===== src/rtl/clkdiv_fractional.sv =====
`timescale 1ns/1ps
// Fractional clock divider: mixes output periods of idiv and idiv+1 clkin cycles,
// steered by a phase accumulator, to average int_div + frac_div/2^FRAC_W.
module clkdiv_fractional #(
  parameter int INT_W  = 8,
  parameter int FRAC_W = 2
) (
  input  logic              clkin,
  input  logic              rst,
  input  logic              en,
  input  logic [INT_W-1:0]  int_div,
  input  logic [FRAC_W-1:0] frac_div,
  output logic              clkout
);

  localparam int CW = INT_W + 1;

  logic [CW-1:0]     cnt;
  logic [CW-1:0]     cnt_next;
  logic [CW-1:0]     p;
  logic [CW-1:0]     p_next;
  logic [CW-1:0]     idiv;
  logic [FRAC_W-1:0] acc;
  logic [FRAC_W-1:0] acc_next;
  logic [FRAC_W:0]   sum;
  logic [CW:0]       high_len;
  logic              start;
  logic              clk_next;

  always_comb begin
    idiv     = ({1'b0, int_div} < CW'(2)) ? CW'(2) : {1'b0, int_div};
    sum      = {1'b0, acc} + {1'b0, frac_div};
    // p is only zero while cleared, so it doubles as the "first active cycle" marker
    start    = (p == '0) || (cnt == p - CW'(1));
    cnt_next = cnt + CW'(1);
    p_next   = p;
    acc_next = acc;
    if (start) begin
      cnt_next = '0;
      acc_next = sum[FRAC_W-1:0];
      p_next   = sum[FRAC_W] ? idiv + CW'(1) : idiv;
    end
    high_len = ({1'b0, p_next} + (CW+1)'(1)) >> 1;
    clk_next = {1'b0, cnt_next} < high_len;
  end

  always_ff @(posedge clkin) begin
    if (rst || !en) begin
      cnt    <= '0;
      p      <= '0;
      acc    <= '0;
      clkout <= 1'b0;
    end else begin
      cnt    <= cnt_next;
      p      <= p_next;
      acc    <= acc_next;
      clkout <= clk_next;
    end
  end

endmodule


===== config.mk =====
export PLATFORM = asap7
export DESIGN_NAME = clkdiv_fractional
export DESIGN_NICKNAME = d
export VERILOG_FILES = /design/src/rtl/clkdiv_fractional.sv
export SDC_FILE = /design/constraint.sdc
export NUM_CORES = 1
export LEC_CHECK = 0
export ABC_AREA = 1
export BUFFER_PORTS_ARGS = -buffer_cell BUFx3_ASAP7_75t_R
export CAP_MARGIN = 10
export CORE_ASPECT_RATIO = 0.8
export CORE_UTILIZATION = 62
export CORNER = BC
export DETAILED_ROUTE_END_ITERATION = 6
export GPL_TIMING_DRIVEN = 0
export PLACE_DENSITY = 0.92
export SYNTH_ARGS = -nofsm -noshare
export SYNTH_HDL_FRONTEND = slang
export SYNTH_SLANG_ARGS = --single-unit

===== constraint.sdc =====
# times in ps, capacitances in fF
create_clock -name clkin -period 480 [get_ports clkin]
set_input_delay 24 -clock clkin [delete_from_list [all_inputs] [get_ports clkin]]
set_output_delay 24 -clock clkin [all_outputs]
set_load 2 [all_outputs]

### Word-level counts from Yosys, hierarchy flattened

Cells that the tools add are included.

* $add $sub $neg: 5
* $mul: 0
* div/mod/pow operators: 0
* order comparisons: 2
* equality and inequality tests: 1
* shift-type cells: 0
* mux-type cells: 4
* bitwise gates (word level): 0
* reduce and logical (&&, ||, !) cells: 4

Operator list (number)
* 9-bit 2-to-1 mux: 3
* 9-bit by 1-bit adder with 10-bit output, second input constant: 1
* 8-bit by 1-bit adder with 9-bit output, second input constant: 1
* 9-bit by 1-bit adder with 9-bit output, second input constant: 1
* 9-bit == test: 1
* 9-bit zero test: 1
* 9-bit less-than comparator: 1
* 9-bit by 1-bit subtractor with 9-bit output, second input constant: 1
* 8-bit by 2-bit less-than comparator with 1-bit output, second input constant: 1
* 8-bit 2-to-1 mux: 1
* 2-bit by 2-bit adder with 3-bit output: 1
* 1-bit logical OR: 2
* 1-bit zero test: 1

* register bits: 21
* bits in latches: 0
* memory bits (writable): 0
* ROM bits: 0
* input bits: 13
* output and inout port bits: 1
* logic and storage cells: 20
* memories: 0

### Depth between registers and ports, before layout

Gate-level depths: netlist (run 1).

* word-level depth: 7
* mapped depth: 22
* gate-level depth less buffers: 21

### Least setup slack after synthesis (run 1)

OpenSTA, ideal clock, no wires.

* path type: register -> register
* start: register p[0]
* end: register clkout
* library setup time: 10.2 ps
* arrival time: 361.8 ps
* data required time: 469.8 ps
* setup slack: 108.0 ps
* cell stages (with the launch flop): 20
* path buffers: 1
* period minus slack after synthesis: 372.0 ps
* path through: DFFHQNx1 NAND2x2 NOR2x2 NAND2x1 NOR2x1 OAI21x1 NAND2x1 NAND2x1 NOR2x1 AOI21x1 BUFx6f NAND2x1 NAND2x2 NOR2x2 NAND3x2 NOR3x2 XOR2x2 OAI21x1 OAI21x1 NOR2x2

* cells in the longest elaborated chain, start to end: 6
* elaborated cells between the ends (all ways): 8
* classes of those cells: add/sub: 2; order compare: 1; eq/ne: 1; mux: 2; reduce/logical: 2

Ends and longest elaborated chain
* start: declaration: line 20 `logic [CW-1:0] p;`
* start signal: assignment: line 55 `p <= p_next;`
* 9-bit by 1-bit subtractor with 9-bit output: line 34 `start = (p == '0) || (cnt == p - CW'(1));`
* 9-bit == test: line 34
* 1-bit logical OR: line 34
* 9-bit 2-to-1 mux: line 38 `if (start) begin`
* 9-bit by 1-bit adder with 10-bit output: line 43 `high_len = ({1'b0, p_next} + (CW+1)'(1)) >> 1;`
* 9-bit less-than comparator *: line 44 `clk_next = {1'b0, cnt_next} < high_len;`
* end signal: assignment: line 57 `clkout <= clk_next;`
* end: declaration: line 13 `output logic clkout`

Every way passes the cells marked *; elsewhere a longest branch is shown, timed or not.
A chain may end at the register's enable or synchronous reset.

### Worst setup path in the final report (run 1)

Ends and elaborated chain as after synthesis.

==> results of run 1 <==
==> per-stage QoR <==
| step | setup slack (ps) | cell area, µm² | cells | utilization |
|---|---|---|---|---|
| after floorplan | 108.0 | 34.19 | 304 | - |
| after global placement | 84.06 | 36.73 | 365 | 0.6860 |
| after detailed placement | 78.06 | 36.73 | 365 | 0.6860 |
| after CTS | 81.13 | 37.02 | 369 | 0.6914 |
| after global routing | 61.96 | 37.02 | 369 | 0.6914 |
| final | 80.57 | 37.02 | 369 | 0.6914 |
==> metal layers <==
layer | vias up | wire length, µm | GRT usage
M1 | 989 | - | -
M2 | 1229 | 238 | 0.1906
M3 | 96 | 281 | 0.1706
M4 | 5 | 41 | 0.02010
M5 | 0 | 4 | 0.01275
M6 | 0 | 0 | 0
M7 | - | 0 | 0
==> logic make-up (layout without fill, tap and decap cells) <==
group | Yosys count | after routing | synth area share
AOI/OAI and AO/OA | 57 | 57 | 0.1872
adders and majority gates | 2 | 2 | 0.009808
xor gates and xnor gates | 16 | 16 | 0.07633
buffers and inverters | 57 | 74 | 0.08443
and+or+nand+nor | 151 | 151 | 0.4631
DFF | 21 | 21 | 0.1791
==> worst reg2reg max path, stage delays in order (launching register included) <==
cell and delay (ps):
DFFHQNx1 56, NAND2x2 30, NOR2x2 25, NAND3x1 21, NAND2x1 10, AOI21x1 14, NOR2x1 13, NOR2x1 10
AOI21x1 25, INVx3 29, NAND2x1 16, NAND2x2 21, NOR2x2 20, NAND3x2 22, NOR3x2 18, XOR2x2 31
OAI21x1 13, OAI21x1 15, NOR2x2 10
==> cell type report <==
| cell class | count | area (µm²) |
|---|---|---|
| multi-input cells | 226 | 25.18 |
| fillers | 294 | 16.52 |
| well taps | 48 | 1.400 |
| flip-flops and latches | 21 | 6.124 |
| repair buffers | 13 | 1.137 |
| clock buffers | 4 | 0.2916 |
| plain buffers | 7 | 0.6707 |
| inverters | 50 | 2.216 |
==> worst max-delay path by stage <==
stage               cells past startpoint  slack (ps)           endpoint            start
finish                                 18          81  clkout$_SDFF_PP0_  p[0]$_SDFF_PP0_
global route                           20          62  clkout$_SDFF_PP0_  p[0]$_SDFF_PP0_
CTS                                    20          81  clkout$_SDFF_PP0_  p[0]$_SDFF_PP0_
detailed placement                     19          78  clkout$_SDFF_PP0_  p[0]$_SDFF_PP0_
global placement                       18          84  clkout$_SDFF_PP0_  p[4]$_SDFF_PP0_
floorplan                              19         108  clkout$_SDFF_PP0_  p[0]$_SDFF_PP0_
==> cells in the mapped netlist (2+ instances only) <==
cell type,number,area [µm²]
AND2x2,14,1.225
AND3x1,12,1.050
AO21x1,8,0.6998
AOI21x1,17,1.983
BUFx2,4,0.2916
BUFx6f,2,0.2916
DFFHQNx1,21,6.124
INVx1,49,2.143
NAND2x1,43,3.762
NAND2x2,5,0.7290
NAND3x1,12,1.925
NOR2x1,41,3.587
NOR2x2,5,0.7290
NOR3x1,9,1.443
OA21x2,3,0.3062
OAI21x1,28,3.266
OR4x1,7,0.7144
XNOR2x2,2,0.3208
XOR2x1,3,0.5249
XOR2x2,11,1.764
==> flip-flops by register name, summed over array words and instances, names as in the netlist <==
signal,flops
cnt,9
p,9
acc,2
clkout,1
==> reports/summary.txt, run 1 <==
Sequential fraction of the synthesis area - 0.1791
Global-route wire length before repair - 962 µm
Detailed Route WL - 565 µm
Port bufs - 13
Worst R2R Start - p[0]$_SDFF_PP0_
Initial Utilization - 0.6386
Async set-reset flop share out of synthesis - 0
Post-synth top flop - DFFHQNx1
CP delay by family, top - simple AND/OR/NAND/NOR gates
Ys Warns - 1
Grt total ovfl - 0
Number of global-route vias before repair - 2231
Critical Path Sink Type - flip-flop
Synth Cell Area - 34.19 µm²
Worst path cell trace - NAND2x2, NOR2x2, NAND3x1, NAND2x1, AOI21x1, NOR2x1, NOR2x1, AOI21x1, INVx3, NAND2x1, NAND2x2, NOR2x2, NAND3x2, NOR3x2, XOR2x2, OAI21x1, OAI21x1, NOR2x2
Worst slew pin tran - 68.22 ps
Fin Setup TNS - 0 ps
Critical path's slowest cell - DFFHQNx1
Most used cell, CP - NOR2x2
Pins over their slew limit - 0
Io pins - 14
WP data required - 516 ps
Crit path kind - flip-flop to flip-flop
CTS tree - done
Status - finished, final reports clean
Worst R2R End - clkout$_SDFF_PP0_
Worst r2r path cells - 18
HPWL Detailed - 482.7 µm
GRT Total Usage - 0.08217
Setup violators final - 0
Postcts setup bufs - 0
Drt pass-1 iters - 2
Hold worst-path end - acc[0]$_SDFFE_PP0P_
Clock Path Buffers - 2
Area growth, synth to finish - 8.273%
R2R Setup Slk - 81 ps
Reg clk slew, reported paths - 28 ps
RSZ-0062 raised after global routing - false
Max Freq - 2504 MHz
Syn Inst Count - 304
# DRC - 0
CTS H-Tree Depth - 1
CORE AREA - 53.54 µm²
Avg Vias per Cell - 6.285
Max FO, Critical Path - 10
Antenna diodes - 0
Final period util - 0.8322
Hold WS - 3.619 ps
Distinct cells, synth - 28
DIE WIDTH - 10.30 µm
Layout cell share with drive strength beyond 1 - 0.2150
Post-cts resize count - 0
Largest net degree at the start of global routing - 12
Later-pin clock latency in the skew report - 36 ps
Synthesized area per cell - 0.1125 µm²
Syn nets - 318
Final hold violation count - 0
CTS root buf - BUFx2
Wire per inst - 1.531 µm
MaxCap Viol Count - 0
CP bufs+invs - 1
Routed via count - 2319
Cts hold-fix bufs - 0
Row count - 24
Critical path arrival - 436 ps
Drt initial violations - 42
Worst hold-check path type - input port to flip-flop
CP peak stage delay - 56 ps
Min-delay src - frac_div[0]
Die Ht - 8.642 µm
Final Skew - 3.212 ps
Post-route ant nets - 0
Max-Slew Margin vs Limit - 0.7868
Commonest non-fill, non-tap cell in the layout - INVx1
Crit path time final - 399.4 ps
CTS buffer count - 3
Hold Path Stages - 3
Critical Path Start Type - flip-flop
Die Area - 89.03 µm²
Clock Sinks - 21
FF+latch count, synth - 21
Most frequent cells in the layout - 49 x INVx1, 43 x NAND2x1, 41 x NOR2x1
Nets - 336
Routability cong. - 0.5159
Power of run 1 is not shown: default switching activity piles up to over one toggle a cycle in this logic, so the estimate is an artifact.
==> run 2: changes to the inputs <==
Settings changed: CORE_UTILIZATION 62 to 56, PLACE_DENSITY 0.92 to 0.88.
Clock period 480 ps to 320 ps, I/O delays scaled along.
==> run 2 against run 1 <==
The run now ends with negative setup slack unresolved. Worst hold slack got worse by 3.4 ps. Non-clock buffer count increased by 27. Sequential share of layout area decreased by 1.0 points. Critical path depth increased by 3. Final area increased by 7.5%. Setup slack got worse by 130 ps. Clock skew increased by 0.17 ps. Count of clock-buffer cells in the layout unchanged. First-iteration DRC count increased by 36%. Maximum frequency increased by 7.6%.
==> reports/summary.txt, run 2 (synthesized netlist as in run 1, its figures left out) <==
Clock Sinks - 21 (unchanged)
Crit path time final - 371.2 ps (was 399.4 ps)
Critical path's slowest cell - DFFHQNx1 (unchanged)
CTS root buf - BUFx2 (unchanged)
Critical Path Sink Type - flip-flop (unchanged)
CP bufs+invs - 4 (was 1)
Later-pin clock latency in the skew report - 36 ps (about the same)
Drt initial violations - 57 (was 42)
Global-route wire length before repair - 1.086 mm (was 962 µm)
CP delay by family, top - simple AND/OR/NAND/NOR gates (unchanged)
Number of global-route vias before repair - 2491 (was 2231)
Biggest regs - cnt x9, p x9, acc x2 (unchanged)
Commonest non-fill, non-tap cell in the layout - INVx1 (unchanged)
CTS buffer count - 3 (unchanged)
Routed via count - 2586 (was 2319)
Most frequent cells in the layout - 48 x INVx1, 40 x NAND2x1, 40 x NOR2x1, 40 x BUFx3, 28 x OAI21x1 (was 49 x INVx1, 43 x NAND2x1, 41 x NOR2x1)
Final Skew - 3.383 ps (was 3.212 ps)
Pins over their slew limit - 0 (unchanged)
Drt pass-1 iters - 2 (unchanged)
MaxCap Viol Count - 0 (unchanged)
Layout cell share with drive strength beyond 1 - 0.3017 (was 0.2150)
Initial Utilization - 0.5826 (was 0.6386)
Fin Setup TNS - -51.24 ps (was 0 ps)
Critical Path Start Type - flip-flop (unchanged)
Clock Path Buffers - 2 (unchanged)
Io pins - 14 (unchanged)
Routability cong. - 0.5176 (was 0.5159)
Worst slew pin tran - 54.89 ps (was 68.22 ps)
Max-Slew Margin vs Limit - 0.8285 (was 0.7868)
Max FO, Critical Path - 6 (was 10)
Avg Vias per Cell - 6.497 (was 6.285)
Nets - 363 (was 336)
Largest net degree at the start of global routing - 12 (unchanged)
Final period util - 1.160 (was 0.8322)
Critical path arrival - 400 ps (was 436 ps)
Wire per inst - 1.601 µm (was 1.531 µm)
CTS tree - done (unchanged)
GRT Total Usage - 0.08857 (was 0.08217)
Worst path cell trace - BUFx6f, NAND2x2, NOR2x2, NAND2x1, NOR2x1, OAI21x1, NAND2x1, NAND2x1, NOR2x1, AOI21x1, BUFx3, INVx3, BUFx6f, NAND2x2, OAI21x1, NAND3x2, NOR3x2, XOR2x2, OAI21x1, NOR3x1, NOR2x2 (was NAND2x2, NOR2x2, NAND3x1, NAND2x1, AOI21x1, NOR2x1, NOR2x1, AOI21x1, INVx3, NAND2x1, NAND2x2, NOR2x2, NAND3x2, NOR3x2, XOR2x2, OAI21x1, OAI21x1, NOR2x2)
Row count - 25 (was 24)
HPWL Detailed - 467.8 µm (was 482.7 µm)
Area growth, synth to finish - 16.42% (was 8.273%)
Status - finished, violations left (was finished, final reports clean)
Die Area - 96.49 µm² (was 89.03 µm²)
RSZ-0062 raised after global routing - true (was false)
CORE AREA - 58.68 µm² (was 53.54 µm²)
Setup violators final - 1 (was 0)
CP peak stage delay - 41 ps (was 56 ps)
Antenna diodes - 0 (unchanged)
Reg clk slew, reported paths - 27 ps (was 28 ps)
Die Ht - 8.988 µm (was 8.642 µm)
Detailed Route WL - 637 µm (was 565 µm)
Port bufs - 13 (unchanged)
Final hold violation count - 0 (unchanged)
Final setup margin - -51.24 ps (was 80.57 ps)
# fillers - 289 (was 294)
WP data required - 349 ps (was 516 ps)
Post-route ant nets - 0 (unchanged)
Crit path kind - flip-flop to flip-flop (unchanged)
Failing checks - negative setup slack
# DRC - 0 (unchanged)
CTS H-Tree Depth - 1 (unchanged)
DIE WIDTH - 10.74 µm (was 10.30 µm)
Worst hold-check path type - input port to flip-flop (unchanged)
Grt total ovfl - 0 (unchanged)
Max Freq - 2694 MHz (was 2504 MHz)
-- run 2: through the flow --
stage / cell area [µm²] / setup slack (ps) / instances / utilization / hold WS, ps
global route: 39.80 / -66.07 / 398 / 0.6783 / 1.099
global placement: 36.93 / -70.40 / 367 / 0.6293 / 36.55
floorplan: 34.34 / -43.67 / 304 / - / 24.32
finish: 39.80 / -51.24 / 398 / 0.6783 / 0.2175
CTS: 39.57 / -46.80 / 396 / 0.6743 / 0.8742
detailed placement: 36.93 / -72.33 / 367 / 0.6293 / 37.33
-- run 2: worst register-to-register path: cells and delay by family, from the launching register on --
family,cells,stage delay (ps)
flip-flops,1,41
XOR/XNOR,1,25
AND/OR/NAND/NOR,12,170
AO/OA/AOI/OAI,4,65
buffers and inverters,4,63
-- run 2: final timing paths --
| path | from | endpoint | slack, ps | cells after the start |
|---|---|---|---|---|
| setup / recovery | p[1]$_SDFF_PP0_ | clkout$_SDFF_PP0_ | -51 | 21 |
| hold / removal | frac_div[1] | acc[1]$_SDFFE_PP0P_ | 0.2 | 3 |
| setup reg to reg | p[1]$_SDFF_PP0_ | clkout$_SDFF_PP0_ | -51 | 21 |
| hold reg to reg | acc[1]$_SDFFE_PP0P_ | acc[1]$_SDFFE_PP0P_ | 47 | 2 |
-- run 2: area by class of cell --
class                   instances  area (µm²)  share of cell area
multi-input cells             226       25.41              0.6385
well taps                      50       1.458             0.03663
plain buffers                   7      0.6853             0.01722
clock buffers                   4      0.2916            0.007326
repair buffers                 40       3.543             0.08901
inverters                      50       2.231             0.05604
flip-flops and latches         21       6.182              0.1553
-- run 2: what timing repair did --
action                                  CTS  global route
setup buffers                            24             2
endpoints found under the hold margin     1             0
endpoints found under the setup margin    1             1
resized for setup                         5             1
hold buffers                              1             0
pin swaps                                17             6
-- run 2: routing by layer --
layer  GRT usage  wire length [µm]  vias to the layer above
M1             -                 -                     1042
M2        0.2101               239                     1395
M4       0.02282                72                        8
M3        0.1824               321                      141
M5      0.009946                 4                        0
M6             0                 0                        0
M7             0                 0                        -
Power of run 2 is left out for the same reason.
==> run 3: changes to the inputs <==
Settings changed: CTS_CLUSTER_SIZE set to 16.
Clock period 320 ps to 300 ps, I/O delays scaled along.
==> run 3 against run 2 <==
The flow still finishes with violations (negative setup slack). Critical path type unchanged. Non-clock buffer count rose by 6. Maximum frequency down 0.84%. Cell count is 1.5% higher. Register-to-register slack got worse by 23 ps. Sequential share of layout area fell by 0.26 points. Core utilization up 1.2 points. Sequential cell count stayed put. Critical path depth is the same. Global-route usage about the same. Largest cell class unchanged.
==> reports/summary.txt, run 3 (synthesized netlist as in run 1, its figures left out) <==
CTS H-Tree Depth - 1 (unchanged)
Max-Slew Margin vs Limit - 0.8341 (was 0.8285)
Global-route wire length before repair - 1.089 mm (was 1.086 mm)
# fillers - 277 (was 289)
Most used cell, CP - OAI21x1
# DRC - 0 (unchanged)
Pins over their slew limit - 0 (unchanged)
Drt pass-1 iters - 2 (unchanged)
Final period util - 1.248 (was 1.160)
Nets - 369 (was 363)
Crit path kind - flip-flop to flip-flop (unchanged)
Area growth, synth to finish - 18.42% (was 16.42%)
CTS buffer count - 3 (unchanged)
M4 wire len - 73 µm (was 72 µm)
Row count - 25 (unchanged)
Critical path's slowest cell - DFFHQNx1 (unchanged)
Sequential Area - 6.182 µm² (unchanged)
MaxCap Viol Count - 0 (unchanged)
Final setup margin - -74.40 ps (was -51.24 ps)
Later-pin clock latency in the skew report - 36 ps (about the same)
Status - finished, violations left (unchanged)
Avg Vias per Cell - 6.530 (was 6.497)
CTS tree - done (unchanged)
M3 WL - 331 µm (was 321 µm)
CP delay by family, top - simple AND/OR/NAND/NOR gates (unchanged)
Routability cong. - 0.5176 (unchanged)
Die Area - 96.49 µm² (unchanged)
Crit path time final - 374.4 ps (was 371.2 ps)
Critical path arrival - 403 ps (was 400 ps)
CP bufs+invs - 5 (was 4)
Routed via count - 2638 (was 2586)
CTS root buf - BUFx2 (unchanged)
Max FO, Critical Path - 6 (unchanged)
Place WS - -92.33 ps (was -72.33 ps)
Largest net degree at the start of global routing - 12 (unchanged)
Wire per inst - 1.626 µm (was 1.601 µm)
Drt initial violations - 43 (was 57)
Die Ht - 8.988 µm (unchanged)
Worst slew pin tran - 53.09 ps (was 54.89 ps)
WP data required - 328 ps (was 349 ps)
Number of global-route vias before repair - 2507 (was 2491)
Port bufs - 13 (unchanged)
Final Skew - 2.882 ps (was 3.383 ps)
Failing checks - negative setup slack (unchanged)
Initial Utilization - 0.5826 (unchanged)
Critical Path Start Type - flip-flop (unchanged)
RSZ-0062 raised after global routing - true (unchanged)
M2 wire length - 242 µm (was 239 µm)
Multi-input gate area - 25.47 µm² (was 25.41 µm²)
Detailed Route WL - 657 µm (was 637 µm)
Clock Path Buffers - 2 (unchanged)
Worst hold-check path type - input port to flip-flop (unchanged)
Max Freq - 2671 MHz (was 2694 MHz)
Io pins - 14 (unchanged)
Worst path cell trace - BUFx6f, NAND2x2, BUFx3, OAI21x1, NAND2x1, XOR2x1, NOR2x1, NAND2x1, NOR2x1, AOI21x1, BUFx3, INVx3, BUFx6f, NAND2x2, OAI21x1, NAND3x2, NOR3x2, XOR2x2, OAI21x1, NOR3x1, NOR2x2 (was BUFx6f, NAND2x2, NOR2x2, NAND2x1, NOR2x1, OAI21x1, NAND2x1, NAND2x1, NOR2x1, AOI21x1, BUFx3, INVx3, BUFx6f, NAND2x2, OAI21x1, NAND3x2, NOR3x2, XOR2x2, OAI21x1, NOR3x1, NOR2x2)
Grt total ovfl - 0 (unchanged)
Critical Path Sink Type - flip-flop (unchanged)
Most frequent cells in the layout - 47 x INVx1, 42 x BUFx3, 40 x NAND2x1 (was 48 x INVx1, 40 x NAND2x1, 40 x NOR2x1, 40 x BUFx3, 28 x OAI21x1)
Reg clk slew, reported paths - 27 ps (about the same)
Final hold violation count - 0 (unchanged)
Layout cell share with drive strength beyond 1 - 0.3192 (was 0.3017)
Setup violators final - 2 (was 1)
Clock Sinks - 21 (unchanged)
Antenna diodes - 0 (unchanged)
CORE AREA - 58.68 µm² (unchanged)
Final core occ - 0.6899 (was 0.6783)
HPWL Detailed - 467.8 µm (unchanged)
Commonest non-fill, non-tap cell in the layout - INVx1 (unchanged)
Post-route ant nets - 0 (unchanged)
CP peak stage delay - 41 ps (about the same)
GRT Total Usage - 0.08880 (was 0.08857)
Biggest regs - cnt x9, p x9, acc x2 (unchanged)
DIE WIDTH - 10.74 µm (unchanged)
run 3: changes by cell type in the layout (fill, tap and decap cells not counted):
cell	before	now
BUFx6f	3	5
NOR2x2	6	7
NOR2x1	40	39
INVx2	1	2
BUFx2	8	10
INVx1	48	47
BUFx3	40	42
run 3: per-layer routing:
metal | track usage | up-vias | share of wire
M5 | 0.009946 | 4 | 0.0076
M1 | - | 1054 | -
M6 | 0 | 0 | 0.0046
M3 | 0.1834 | 143 | 0.50
M7 | 0 | - | 0
M2 | 0.2101 | 1424 | 0.37
M4 | 0.02282 | 13 | 0.11
run 3: metrics by stage:
stage | hold slack [ps] | area [µm²] | setup TNS, ps | cells
2_1_floorplan | 23.32 | 34.34 | -63.67 | 304
3_3_place_gp | 35.55 | 36.93 | -90.40 | 367
3_5_place_dp | 36.33 | 36.93 | -92.33 | 367
4_1_cts | 8.480 | 39.72 | -66.80 | 398
5_1_grt | 8.321 | 40.49 | -102.8 | 404
6_report | 7.995 | 40.49 | -78.34 | 404
run 3: final cells by class:
type / instances / area share
Clock buffer: 4 / 0.007202
Multi-Input combinational cell: 226 / 0.6291
Buffer: 7 / 0.01692
Tap cell: 50 / 0.03601
Sequential cell: 21 / 0.1527
Timing Repair Buffer: 46 / 0.1026
Inverter: 50 / 0.05546
run 3: worst register-to-register path, delay by kind of cell, from the launching register on:
kind | cells | stage delay (ps)
AO/OA/AOI/OAI | 4 | 62
XOR/XNOR | 2 | 44
buffers and inverters | 5 | 81
flip-flops | 1 | 41
AND/OR/NAND/NOR | 10 | 139
run 3: final timing paths:
kind	slack, ps	to	startpoint	depth (start not counted)
max	-74	clkout$_SDFF_PP0_	p[1]$_SDFF_PP0_	21
min	8	cnt[0]$_SDFF_PP0_	en	3
max reg2reg	-74	clkout$_SDFF_PP0_	p[1]$_SDFF_PP0_	21
min reg2reg	48	acc[1]$_SDFFE_PP0P_	acc[1]$_SDFFE_PP0P_	2
run 3: repair_timing:
action / 4_1_cts / 5_1_grt
endpoints found under the setup margin: 1 / 2
setup buffers: 24 / 6
gates resized for setup: 5 / 7
hold buffers: 3 / 0
hold endpoints to repair: 2 / 0
pin swaps: 17 / 6
Power of run 3 is left out for the same reason.
